<file path="src/rtl/serial_adder.sv">
// Bit-serial WIDTH-bit adder: one full-adder cell is fed one operand bit
// pair per clock, LSB first. A carry flip-flop closes the loop between the
// cell's carry-out and carry-in. Results are registered and held until the
// next addition completes.

// Single-bit full adder cell.
module fulladder (
    input  logic a_i,
    input  logic b_i,
    input  logic c_i,
    output logic s_o,
    output logic c_o
);

    assign s_o = a_i ^ b_i ^ c_i;
    assign c_o = (a_i & b_i) | (c_i & (a_i ^ b_i));

endmodule

module serial_adder #(
    parameter int WIDTH = 8
) (
    input  logic             clk,
    input  logic             rst,
    input  logic             start,
    input  logic [WIDTH-1:0] a,
    input  logic [WIDTH-1:0] b,
    input  logic             c_in,
    output logic             busy,
    output logic             done,
    output logic [WIDTH-1:0] sum,
    output logic             c_out,
    output logic             overflow
);

    localparam int CW = $clog2(WIDTH);
    localparam logic [CW-1:0] CNT_LAST = CW'(WIDTH - 1);
    localparam logic [CW-1:0] CNT_PREV = CW'(WIDTH - 2);
    localparam logic [CW-1:0] CNT_ONE  = CW'(1);

    typedef enum logic {
        S_IDLE = 1'b0,
        S_RUN  = 1'b1
    } state_t;

    state_t           state_q;
    logic [WIDTH-1:0] opa_q;
    logic [WIDTH-1:0] opb_q;
    logic [WIDTH-1:0] acc_q;
    logic             carry_q;
    logic             prev_carry_q;
    logic [CW-1:0]    cnt_q;
    logic             busy_q;
    logic             done_q;
    logic [WIDTH-1:0] sum_q;
    logic             c_out_q;
    logic             overflow_q;

    logic             fa_sum;
    logic             fa_cout;
    logic [WIDTH-1:0] acc_d;

    fulladder u_fa (
        .a_i (opa_q[0]),
        .b_i (opb_q[0]),
        .c_i (carry_q),
        .s_o (fa_sum),
        .c_o (fa_cout)
    );

    // New sum bit enters at the MSB so that after WIDTH shifts bit 0 is the LSB.
    assign acc_d = {fa_sum, acc_q[WIDTH-1:1]};

    // Sequencer: operand capture, per-bit shifting and result registration.
    always_ff @(posedge clk) begin
        if (rst) begin
            state_q      <= S_IDLE;
            opa_q        <= '0;
            opb_q        <= '0;
            acc_q        <= '0;
            carry_q      <= 1'b0;
            prev_carry_q <= 1'b0;
            cnt_q        <= '0;
            busy_q       <= 1'b0;
            done_q       <= 1'b0;
            sum_q        <= '0;
            c_out_q      <= 1'b0;
            overflow_q   <= 1'b0;
        end else begin
            done_q <= 1'b0;
            case (state_q)
                S_IDLE: begin
                    if (start) begin
                        opa_q   <= a;
                        opb_q   <= b;
                        carry_q <= c_in;
                        cnt_q   <= '0;
                        busy_q  <= 1'b1;
                        state_q <= S_RUN;
                    end else begin
                        busy_q  <= 1'b0;
                        state_q <= S_IDLE;
                    end
                end
                S_RUN: begin
                    opa_q   <= opa_q >> 1;
                    opb_q   <= opb_q >> 1;
                    acc_q   <= acc_d;
                    carry_q <= fa_cout;
                    cnt_q   <= cnt_q + CNT_ONE;
                    // Carry into the MSB, needed for the overflow flag.
                    if (cnt_q == CNT_PREV) begin
                        prev_carry_q <= fa_cout;
                    end else begin
                        prev_carry_q <= prev_carry_q;
                    end
                    if (cnt_q == CNT_LAST) begin
                        sum_q      <= acc_d;
                        c_out_q    <= fa_cout;
                        overflow_q <= fa_cout ^ prev_carry_q;
                        done_q     <= 1'b1;
                        busy_q     <= 1'b0;
                        state_q    <= S_IDLE;
                    end else begin
                        busy_q  <= 1'b1;
                        state_q <= S_RUN;
                    end
                end
                default: begin
                    busy_q  <= 1'b0;
                    state_q <= S_IDLE;
                end
            endcase
        end
    end

    assign busy     = busy_q;
    assign done     = done_q;
    assign sum      = sum_q;
    assign c_out    = c_out_q;
    assign overflow = overflow_q;

endmodule

</file>
<file path="config.mk">
export PLATFORM = asap7
export DESIGN_NAME = serial_adder
export DESIGN_NICKNAME = d
export VERILOG_FILES = /design/src/rtl/serial_adder.sv
export SDC_FILE = /design/constraint.sdc
export NUM_CORES = 1
export LEC_CHECK = 0
export BUFFER_PORTS_ARGS = -buffer_cell BUFx3_ASAP7_75t_R
export CAP_MARGIN = 20
export CORE_UTILIZATION = 56
export CORNER = WC
export CTS_CLUSTER_SIZE = 10
export DETAILED_ROUTE_END_ITERATION = 7
export GPL_ROUTABILITY_DRIVEN = 0
export GPL_TIMING_DRIVEN = 0
export PLACE_DENSITY = 0.86
export REMOVE_ABC_BUFFERS = 1
export SLEW_MARGIN = 30
export SYNTH_ARGS = -nofsm -noshare
export SYNTH_HDL_FRONTEND = slang
export SYNTH_SLANG_ARGS = --single-unit
</file>
<file path="constraint.sdc">
# times in ps, capacitances in fF
create_clock -name clk -period 450 [get_ports clk]
set_clock_uncertainty 15 [all_clocks]
set_input_delay 90 -clock clk [delete_from_list [all_inputs] [get_ports clk]]
set_output_delay 90 -clock clk [all_outputs]
set_load 2 [all_outputs]
</file>
# Word-level counts from Yosys, hierarchy flattened
# Index checks and enable logic that the tools add are counted.
# word_totals
reg_bits	41
input_bits	20
# classes
add_sub_neg	1
n_eq_ne	3
muxes	12
bitwise_logic	7
reduce_logical	3
# op_table
operator	count
8-bit one-hot mux with 2 select lines	2
8-bit 2-to-1 mux	2
3-bit equality test, second input constant	2
3-bit one-hot mux with 2 select lines	1
1-bit 2-to-1 mux	4
1-bit one-hot mux with 2 select lines	2
2-bit AND reduction	2
3-bit by 1-bit adder with 3-bit output, second input constant	1
3-bit 2-to-1 mux	1
1-bit XOR	3
1-bit AND	2
2-bit inequality test, second input constant	1
2-bit OR reduction	1
1-bit NOT	1
1-bit OR	1

# Logic depth before layout (Yosys ltp)
# Gate-level depths: netlist of the first run.
# logic_depth
depth_word	4
mapped_depth	5
mapped_depth_nobuf	4

# Hierarchy
# Synthesis of the first run repeated with hierarchy kept, for this count alone.
# unflattened
cells_unflattened	191
hier_area_um2	26.827
# by_module_without_submodules
module	instances	cells_per_inst	area_per_inst_um2	seq_area_each_um2
serial_adder	1	188	26.477	11.664
fulladder	1	3	0.350	0.000

# Worst setup path before layout of the first run
# No wires, ideal clock.
# synth_path
path_kind	flip-flop to output port
startpoint	reg busy_q (netlist: busy)
endpoint	out busy
t_arrival_ps	246.5
required_time_ps	345.0
slack_ps	98.5
stages_incl_launch_ff	4
n_path_buf	2
cell_sequence	DFFHQNx1 > INVx1 > BUFx3 > BUFx12f
# synth_rtl
item	line_no	rtl
start: declaration	53	logic busy_q;
start signal: assignment	84	busy_q <= 1'b0;
start signal: assignment	98	busy_q <= 1'b1;
start signal: assignment	101	busy_q <= 1'b0;
end: declaration	29	output logic busy,
# No word-level cell between the ends.

# Worst setup path after layout of the first run
# layout_path
startpoint	reg busy_q (netlist: busy)
endpoint	out busy
# No word-level cell between the ends.

==> results of run 1 <==
synth_stat cells (2+ instances only):
cell,count
AOI211x1_ASAP7_75t_R,15
BUFx4f_ASAP7_75t_R,2
AO21x1_ASAP7_75t_R,4
DFFHQNx1_ASAP7_75t_R,40
OA211x2_ASAP7_75t_R,23
BUFx3_ASAP7_75t_R,3
NOR2x1_ASAP7_75t_R,5
BUFx2_ASAP7_75t_R,13
AND3x1_ASAP7_75t_R,2
NAND2x1_ASAP7_75t_R,25
INVx1_ASAP7_75t_R,25
AOI21x1_ASAP7_75t_R,2
OAI22x1_ASAP7_75t_R,11
BUFx6f_ASAP7_75t_R,3
what timing repair did:
| action | 4_1_cts | 5_1_grt |
|---|---|---|
| setup buffers | 1 | 0 |
| endpoints found under the hold margin | 0 | 0 |
| setup endpoints to repair | 1 | 0 |
placed cells by master (no fill, tap or decap), types with 4 or more instances in the layout:
cell type             instances
AO21x1_ASAP7_75t_R            4
AOI211x1_ASAP7_75t_R         15
BUFx2_ASAP7_75t_R             6
BUFx3_ASAP7_75t_R            31
DFFHQNx1_ASAP7_75t_R         39
INVx1_ASAP7_75t_R            24
NAND2x1_ASAP7_75t_R          25
NOR2x1_ASAP7_75t_R            5
OA211x2_ASAP7_75t_R          23
OAI22x1_ASAP7_75t_R          11
stage by stage:
step	utilization [%]	area (sq um)	hold WS (ps)	instances	setup slack, ps
4_1_cts	64.2	29.5	32.9	253	21.9
6_report	64.2	29.5	35.0	253	23.3
2_1_floorplan	-	24.1	59.3	160	-72.2
3_3_place_gp	61.5	28.2	61.2	241	-175
5_1_grt	64.2	29.5	29.2	253	12.8
3_5_place_dp	62.6	28.8	62.1	244	57.2
final cells by class:
cell class	count	area, sq um	area share [%]
Timing Repair Buffer	35	3.28	11.1
Multi-Input combinational cell	95	11.3	38.4
Clock buffer	5	0.365	1.24
Clock inverter	3	0.277	0.940
Tap cell	50	1.46	4.95
Inverter	25	1.11	3.76
Sequential cell	40	11.7	39.6
metal layers:
metal	vias to the layer above	track usage, %
M4	24	3.04
M7	-	0
M5	0	2.79
M6	0	0
M3	69	14.2
M2	824	13.3
M1	649	-
cells by family (layout without fill, tap and decap cells):
| kind of cell | after synthesis | in the layout | share of synthesized area, % |
|---|---|---|---|
| compound gates | 56 | 56 | 29.0 |
| flops | 40 | 40 | 44.5 |
| buf+inv | 47 | 68 | 12.3 |
| simple gates | 36 | 36 | 12.2 |
| xor+xnor | 2 | 2 | 1.22 |
| fa+ha+maj | 1 | 1 | 0.779 |
registers in the layout (all words and copies together), names as in the netlist:
| signal | count |
|---|---|
| busy | 1 |
| opa_q | 8 |
| prev_carry_q | 1 |
| opb_q | 8 |
| acc_q | 7 |
| carry_q | 1 |
| cnt_q | 3 |
| c_out | 1 |
| overflow | 1 |
| done | 1 |
| sum | 8 |
worst max path at each step:
stage,cells past startpoint,slack (ps),to
final,3,23,busy
after global routing,3,13,busy
after CTS,3,22,busy
after detailed placement,3,57,sum[0]
after global placement,2,-175,busy
after floorplan,3,-72,acc_q[2]
power by group:
group          switching [mW]  internal [mW]  total [mW]
Clock                  0.0294         0.0123      0.0417
Combinational          0.0118         0.0120      0.0240
Sequential            0.00333         0.0877      0.0911
tightest hold or removal path, delay by kind of cell:
family / cells / cell delay [ps]
AOI/OAI and AO/OA: 1 / 28
and+or+nand+nor: 1 / 24
buffers and inverters: 1 / 21
==> results.yml, run 1 <==
pwr:
  ir_drop_mv: 1.33
  power.total_mw: 0.157
  power_density_nw_per_um2: 5320
  p_leak_nw: 329
worst_setup_path:
  timing.critical_path.max_delay_family: "buffers and inverters"
  worstSetupEndpointType: "primary output"
  timing.rr.start: "busy"
  cp_data_required_time_ps: 345
  cp_cell_sequence: "BUFx6f, INVx2, BUFx3"
  ff2ff_path_depth: 3
  max_stage_delay_ps: 109
  cp.arrival_ps: 322
  timing.critical_path.from_type: "flop"
  count_of_buffering_cells_on_the_critical_path_with_inverters_included: 3
  worst_setup_path_startpoint: "busy"
  critical_path.reg2reg.endpoint: "sum[0]"
  critical_path.max_fanout: 13
  timing_worst_setup_path_type: "flop to primary output"
  r2r_setup_slk_ps: 79
  crit_slowest_cell: "DFFHQNx2_ASAP7_75t_R"
clock_network:
  tritoncts: "built"
  clk_transition_reported_paths_ps: 61
  ctsHoldBuffers: 0
  clock_latency_ps: 82
  cts_sinks: 40
  cts_made_buffers: 5
  cts.root.buffer_cell: "BUFx2_ASAP7_75t_R"
  postCtsResizedCells: 0
  ctsLongestPathBuffers: 2
  h_tree_level_count: 2
floorplanning:
  die_span_x_um: 8.84
  coreArea_sq_um: 45.9
  die_area_sq_um: 78.2
  placementRows: 25
  dieHeight_um: 8.84
  initial_core_util_pct: 57.1
  pin_count: 32
timing:
  grt_setup_unrepaired: "no"
  max_freq_mhz: 2340
  setup_tns_final_ps: 0
  setup_viol: 0
  layout_worst_path_cycle_share_pct: 94.8
  timing.final.max_slew_violations: 0
  tightestPinTransition_ps: 211
  timing.final.crit_period_ps: 427
  finalHoldViolCount: 0
  relSlewSlack_pct: 33.9
place:
  hpwlAfterDp_um: 291
  portBuffers: 31
synthesis:
  post_synth_main_area_contributors: "DFFHQNx1_ASAP7_75t_R, OA211x2_ASAP7_75t_R, AOI211x1_ASAP7_75t_R"
  synth_top_area_share_pct: 44.5
  ys_async_sr_fraction_pct: 0
  syn-mean-instance-area_sq_um: 0.144
  synth.largest_area_cell: "DFFHQNx1_ASAP7_75t_R"
  yosys_register_bits: 40
  ys_dominant_reg_cell: "DFFHQNx1_ASAP7_75t_R"
  synth.lib_cells_used.distinct: 23
  sequential_to_total_area_share_from_yosys_stat_pct: 44.5
  mappedNetlistArea_sq_um: 26.2
  synthCells: 182
  ys_warn_count: 1
hold_path:
  hold_start: "b[7]"
  hold_path.class: "input port to flop"
  timing.hold.worst_endpoint: "opb_q[7]"
  holdPathStages: 3
drt:
  dr.max_layer_used: "M5"
  route.detailed.vias_per_inst: 6.19
  drc: 0
  vias: 1566
  totalWireLength_um: 396
  dr_wl_m4_um: 31
  wl_per_cell_um: 1.57
  first_pass_iters: 4
  m3_wirelength_um: 204
  drtAntennaViolNets: 0
  routedLengthm2_um: 142
  iter_0_drt_violations: 62
cells_and_area:
  area_growth_syn_to_layout_pct: 12.5
  final_nets: 223
  layout-drive-gt1-share_pct: 35.5
  num_antenna_cells: 0
  num-fill-cells: 224
global_routing:
  globalRouteOverflowTotal: 0
  first_global_vias: 1575
  grt_first_pass_wirelength_um: 673
  grt_max_degree: 36
  groute.usage.overall_pct: 6.85
outcome:
  run_status: "finished, final reports clean"
job:
  max-cap-violations: 0
Note: power is estimated with default switching activity, not from simulation.
==> run 2, diff against run 1 <==
- CORE_UTILIZATION: 56 -> 60
- PLACE_DENSITY: 0.86 -> 0.94
- clock period: 450 -> 505 ps (I/O delays scaled with it)
==> run 2 against run 1 <==
Compared with the run above: clock power is 10% lower; count of clock-buffer cells in the layout is 2 higher; critical endpoint unchanged; largest cell class unchanged; critical path type unchanged; global-route usage is 0.14 points higher; die area is 5.2% lower; sequential share of layout area is 0.14 points higher.
==> results.yml, run 2 (synthesis results as in run 1) <==
cells_and_area:
  num_antenna_cells: 0
  area_growth_syn_to_layout_pct: 12.1
  layout_commonest_cell: "DFFHQNx1_ASAP7_75t_R"
  layout-drive-gt1-share_pct: 35.1
  layout_common_cells: "DFFHQNx1_ASAP7_75t_R, BUFx3_ASAP7_75t_R, NAND2x1_ASAP7_75t_R"
  final_cells: 250
  final_nets: 222
worst_setup_path:
  worst_setup_path_startpoint: "busy"
  timing.rr.start: "busy"
  cp_data_required_time_ps: 389
  r2r_setup_slk_ps: 62
  worstSetupEndpointType: "primary output"
  cp.arrival_ps: 357
  ff2ff_path_depth: 4
  timing_worst_setup_path_type: "flop to primary output"
  critical_path.reg2reg.endpoint: "sum[4]"
  timing.critical_path.from_type: "flop"
  critical_path.max_fanout: 15
clock_network:
  tritoncts: "built"
  cts_post_setup_buffers_inserted: 0
  ctsLongestPathBuffers: 2
  postCtsResizedCells: 0
  h_tree_level_count: 2
  cts_sinks: 40
  cts.root.buffer_cell: "BUFx2_ASAP7_75t_R"
  cts_made_buffers: 5
  ctsHoldBuffers: 0
  clk_transition_reported_paths_ps: 56
  clock_latency_ps: 80
floorplanning:
  dieHeight_um: 8.61
  die_span_x_um: 8.61
  die_area_sq_um: 74.1
  placementRows: 24
  initial_core_util_pct: 61.9
  pin_count: 32
  coreArea_sq_um: 42.3
hold_path:
  hold_path.class: "input port to flop"
  holdPathStages: 3
  hold_start: "b[7]"
  timing.hold.worst_endpoint: "opb_q[7]"
global_routing:
  grt_max_degree: 36
  first_global_vias: 1617
  groute.usage.overall_pct: 6.99
  grt_first_pass_wirelength_um: 674
  globalRouteOverflowTotal: 0
drt:
  dr_wl_m4_um: 34
  drtAntennaViolNets: 0
  iter_0_drt_violations: 67
  m3_wirelength_um: 198
  dr.max_layer_used: "M5"
  vias: 1582
  first_pass_iters: 3
  routedLengthm2_um: 139
  wl_per_cell_um: 1.56
  route.detailed.vias_per_inst: 6.33
  totalWireLength_um: 389
  drc: 0
timing:
  relSlewSlack_pct: 34.8
  tightestPinTransition_ps: 209
  setup_viol: 0
  max_freq_mhz: 2110
  setup_tns_final_ps: 0
  grt_setup_unrepaired: "no"
  timing.final.max_slew_violations: 0
  worst_hold_slack_ps: 50.7
  finalHoldViolCount: 0
  layout_worst_path_cycle_share_pct: 93.7
  timing.final.crit_period_ps: 473
pwr:
  ir_drop_mv: 1.05
  p_leak_nw: 328
  power.total_mw: 0.140
  power_density_nw_per_um2: 4760
place:
  portBuffers: 31
  post-place-cells: 242
  hpwlAfterDp_um: 294
job:
  max-cap-violations: 0
outcome:
  run_status: "finished, final reports clean"
[run 2: cell types whose count changed in the layout (fill, tap and decap cells not counted), sizes merged]
| cell | delta |
|---|---|
| INV | -2 |
| BUF | +1 |
[run 2: worst max-delay path by stage]
stage	cells past startpoint	to	slack, ps
floorplan	3	acc_q[2]	-17
global placement	2	busy	-135
detailed placement	4	sum[5]	77
CTS	3	busy	31
global route	3	busy	16
finish	3	busy	32
[run 2: stage by stage]
step,util (%),setup WS (ps),instance area (sq um)
2_1_floorplan,-,-17.2,24.1
3_3_place_gp,66.6,-135,28.2
3_5_place_dp,67.8,76.6,28.7
4_1_cts,69.4,31.1,29.4
5_1_grt,69.4,15.9,29.4
6_report,69.4,31.9,29.4
[run 2: routing by layer]
metal | track usage, % | vias to the layer above
M7 | 0 | -
M6 | 0 | 0
M5 | 2.99 | 0
M4 | 3.40 | 21
M3 | 14.1 | 84
M2 | 13.7 | 830
M1 | - | 647
[run 2: layout make-up]
| class | instances | area [sq um] |
|---|---|---|
| Clock buffer | 7 | 0.598 |
| Clock inverter | 1 | 0.0729 |
| Fill cell | 212 | 13.0 |
| Inverter | 25 | 1.11 |
| Multi-Input combinational cell | 95 | 11.3 |
| Sequential cell | 40 | 11.7 |
| Tap cell | 48 | 1.40 |
| Timing Repair Buffer | 34 | 3.21 |
[run 2: power by group]
group          switching (mW)  total (mW)  internal, mW  leakage (nW)
sequential            0.00327      0.0814        0.0781           108
clock                  0.0232      0.0374        0.0142          9.55
combinational          0.0102      0.0210        0.0106           210
total                  0.0367       0.140         0.103           328
[run 2: critical path, stage by stage (launching register included)]
cell and delay, ps:
DFFHQNx2_ASAP7_75t_R 138, BUFx6f_ASAP7_75t_R 52, INVx2_ASAP7_75t_R 40, BUFx3_ASAP7_75t_R 43
==> run 3, diff against run 2 <==
- MAX_ROUTING_LAYER: not set -> M5
- SETUP_SLACK_MARGIN: not set -> 10.0
==> run 3 against run 2 <==
Compared with the run above: design area unchanged; total power about the same; utilization unchanged; die area unchanged; fmax about the same; via count decreased by 0.13%; critical endpoint unchanged; setup slack got worse by 0.47 ps; flip-flop and latch count unchanged; non-clock buffer count unchanged.
==> results.yml, run 3 (synthesis results as in run 1) <==
timing:
  relSlewSlack_pct: 34.5
  layout_worst_path_cycle_share_pct: 93.8
  grt_setup_unrepaired: "no"
  timing.final.max_slew_violations: 0
  setup_viol: 0
  tightestPinTransition_ps: 209
  postLayoutSetupSlackWorst_ps: 31.5
  finalHoldViolCount: 0
  timing.final.crit_period_ps: 474
  setup_tns_final_ps: 0
  max_freq_mhz: 2110
worst_setup_path:
  cp.arrival_ps: 358
  cp_data_required_time_ps: 389
  timing_worst_setup_path_type: "flop to primary output"
  critical_path.max_fanout: 15
  worstSetupEndpointType: "primary output"
  timing.critical_path.from_type: "flop"
floorplanning:
  pin_count: 32
  placementRows: 24
  coreArea_sq_um: 42.3
  die_span_x_um: 8.61
  initial_core_util_pct: 61.9
  die_area_sq_um: 74.1
  dieHeight_um: 8.61
clock_network:
  cts.root.buffer_cell: "BUFx2_ASAP7_75t_R"
  ctsLongestPathBuffers: 2
  clk_transition_reported_paths_ps: 56
  postCtsResizedCells: 0
  ctsHoldBuffers: 0
  cts_made_buffers: 5
  cts_post_setup_buffers_inserted: 0
  clock_latency_ps: 80
  h_tree_level_count: 2
  cts_sinks: 40
  tritoncts: "built"
drt:
  drtAntennaViolNets: 0
  dr_wl_m4_um: 32
  wl_per_cell_um: 1.55
  vias: 1580
  route.detailed.vias_per_inst: 6.32
  first_pass_iters: 3
  iter_0_drt_violations: 75
  routedLengthm2_um: 139
  m3_wirelength_um: 204
  totalWireLength_um: 388
  drc: 0
cells_and_area:
  ff_latch_area_sq_um: 11.7
  layout_common_cells: "DFFHQNx1_ASAP7_75t_R, BUFx3_ASAP7_75t_R, NAND2x1_ASAP7_75t_R"
  layout-drive-gt1-share_pct: 35.1
  final_util_pct: 69.4
  num-fill-cells: 212
  final_cell_area_sq_um: 29.4
  area_growth_syn_to_layout_pct: 12.1
  final_nets: 222
  multi_input_comb_area_sq_um: 11.3
  num_antenna_cells: 0
  layout_commonest_cell: "DFFHQNx1_ASAP7_75t_R"
  final_cells: 250
place:
  portBuffers: 31
  post-place-cells: 242
  hpwlAfterDp_um: 294
  post_dp_cell_area_sq_um: 28.7
  preCtsSetupSlack_ps: 76.5
pwr:
  p_leak_nw: 328
  power_density_nw_per_um2: 4760
  ir_drop_mv: 1.04
hold_path:
  hold_path.class: "input port to flop"
global_routing:
  grt_max_degree: 36
  globalRouteOverflowTotal: 0
  grt_first_pass_wirelength_um: 679
  groute.usage.overall_pct: 9.13
  first_global_vias: 1600
outcome:
  run_status: "finished, final reports clean"
job:
  max-cap-violations: 0
==> run 3: cell counts in the layout (fill, tap and decap cells not counted) <==
Identical to the previous run, type by type.
==> run 3: through the flow <==
| step | total power, mW | hold WS [ps] |
|---|---|---|
| floorplan | 0.0979 | 59.3 |
| global placement | 0.104 | 61.4 |
| detailed placement | 0.106 | 62.2 |
| global route | 0.144 | 46.0 |
| CTS | 0.140 | 48.7 |
| finish | 0.140 | 50.8 |
==> run 3: critical path, cell delays in order, from the launching register on <==
cell	delay [ps]
DFFHQNx2_ASAP7_75t_R	138
BUFx6f_ASAP7_75t_R	52
INVx2_ASAP7_75t_R	41
BUFx3_ASAP7_75t_R	43
==> run 3: path summary, 6_finish.rpt <==
kind / slack [ps] / from / end / cells past startpoint
hold reg to reg: 60 / opa_q[5] / opa_q[4] / 1
hold / removal: 51 / b[7] / opb_q[7] / 3
setup reg to reg: 61 / busy / sum[0] / 4
setup / recovery: 31 / busy / busy / 3
==> run 3: per-layer routing <==
layer,global-route usage (%),vias to the layer above,part of all wire [%]
M7,-,-,0
M6,-,0,0
M5,2.47,0,3.1
M4,2.91,21,8.2
M3,14.5,82,53
M2,14.2,830,36
M1,-,647,-
==> run 3: cell type report <==
class | instances | share of cell area, %
clock buffers | 7 | 2.03
clock inverters | 1 | 0.248
inverters | 25 | 3.77
multi-input cells | 95 | 38.5
flip-flops and latches | 40 | 39.8
well taps | 48 | 4.76
repair buffers | 34 | 10.9
==> run 3: where the power goes <==
| part | total, mW | switching (mW) | internal (mW) |
|---|---|---|---|
| logic | 0.0210 | 0.0102 | 0.0106 |
| clock network | 0.0373 | 0.0231 | 0.0142 |
| registers | 0.0814 | 0.00326 | 0.0780 |
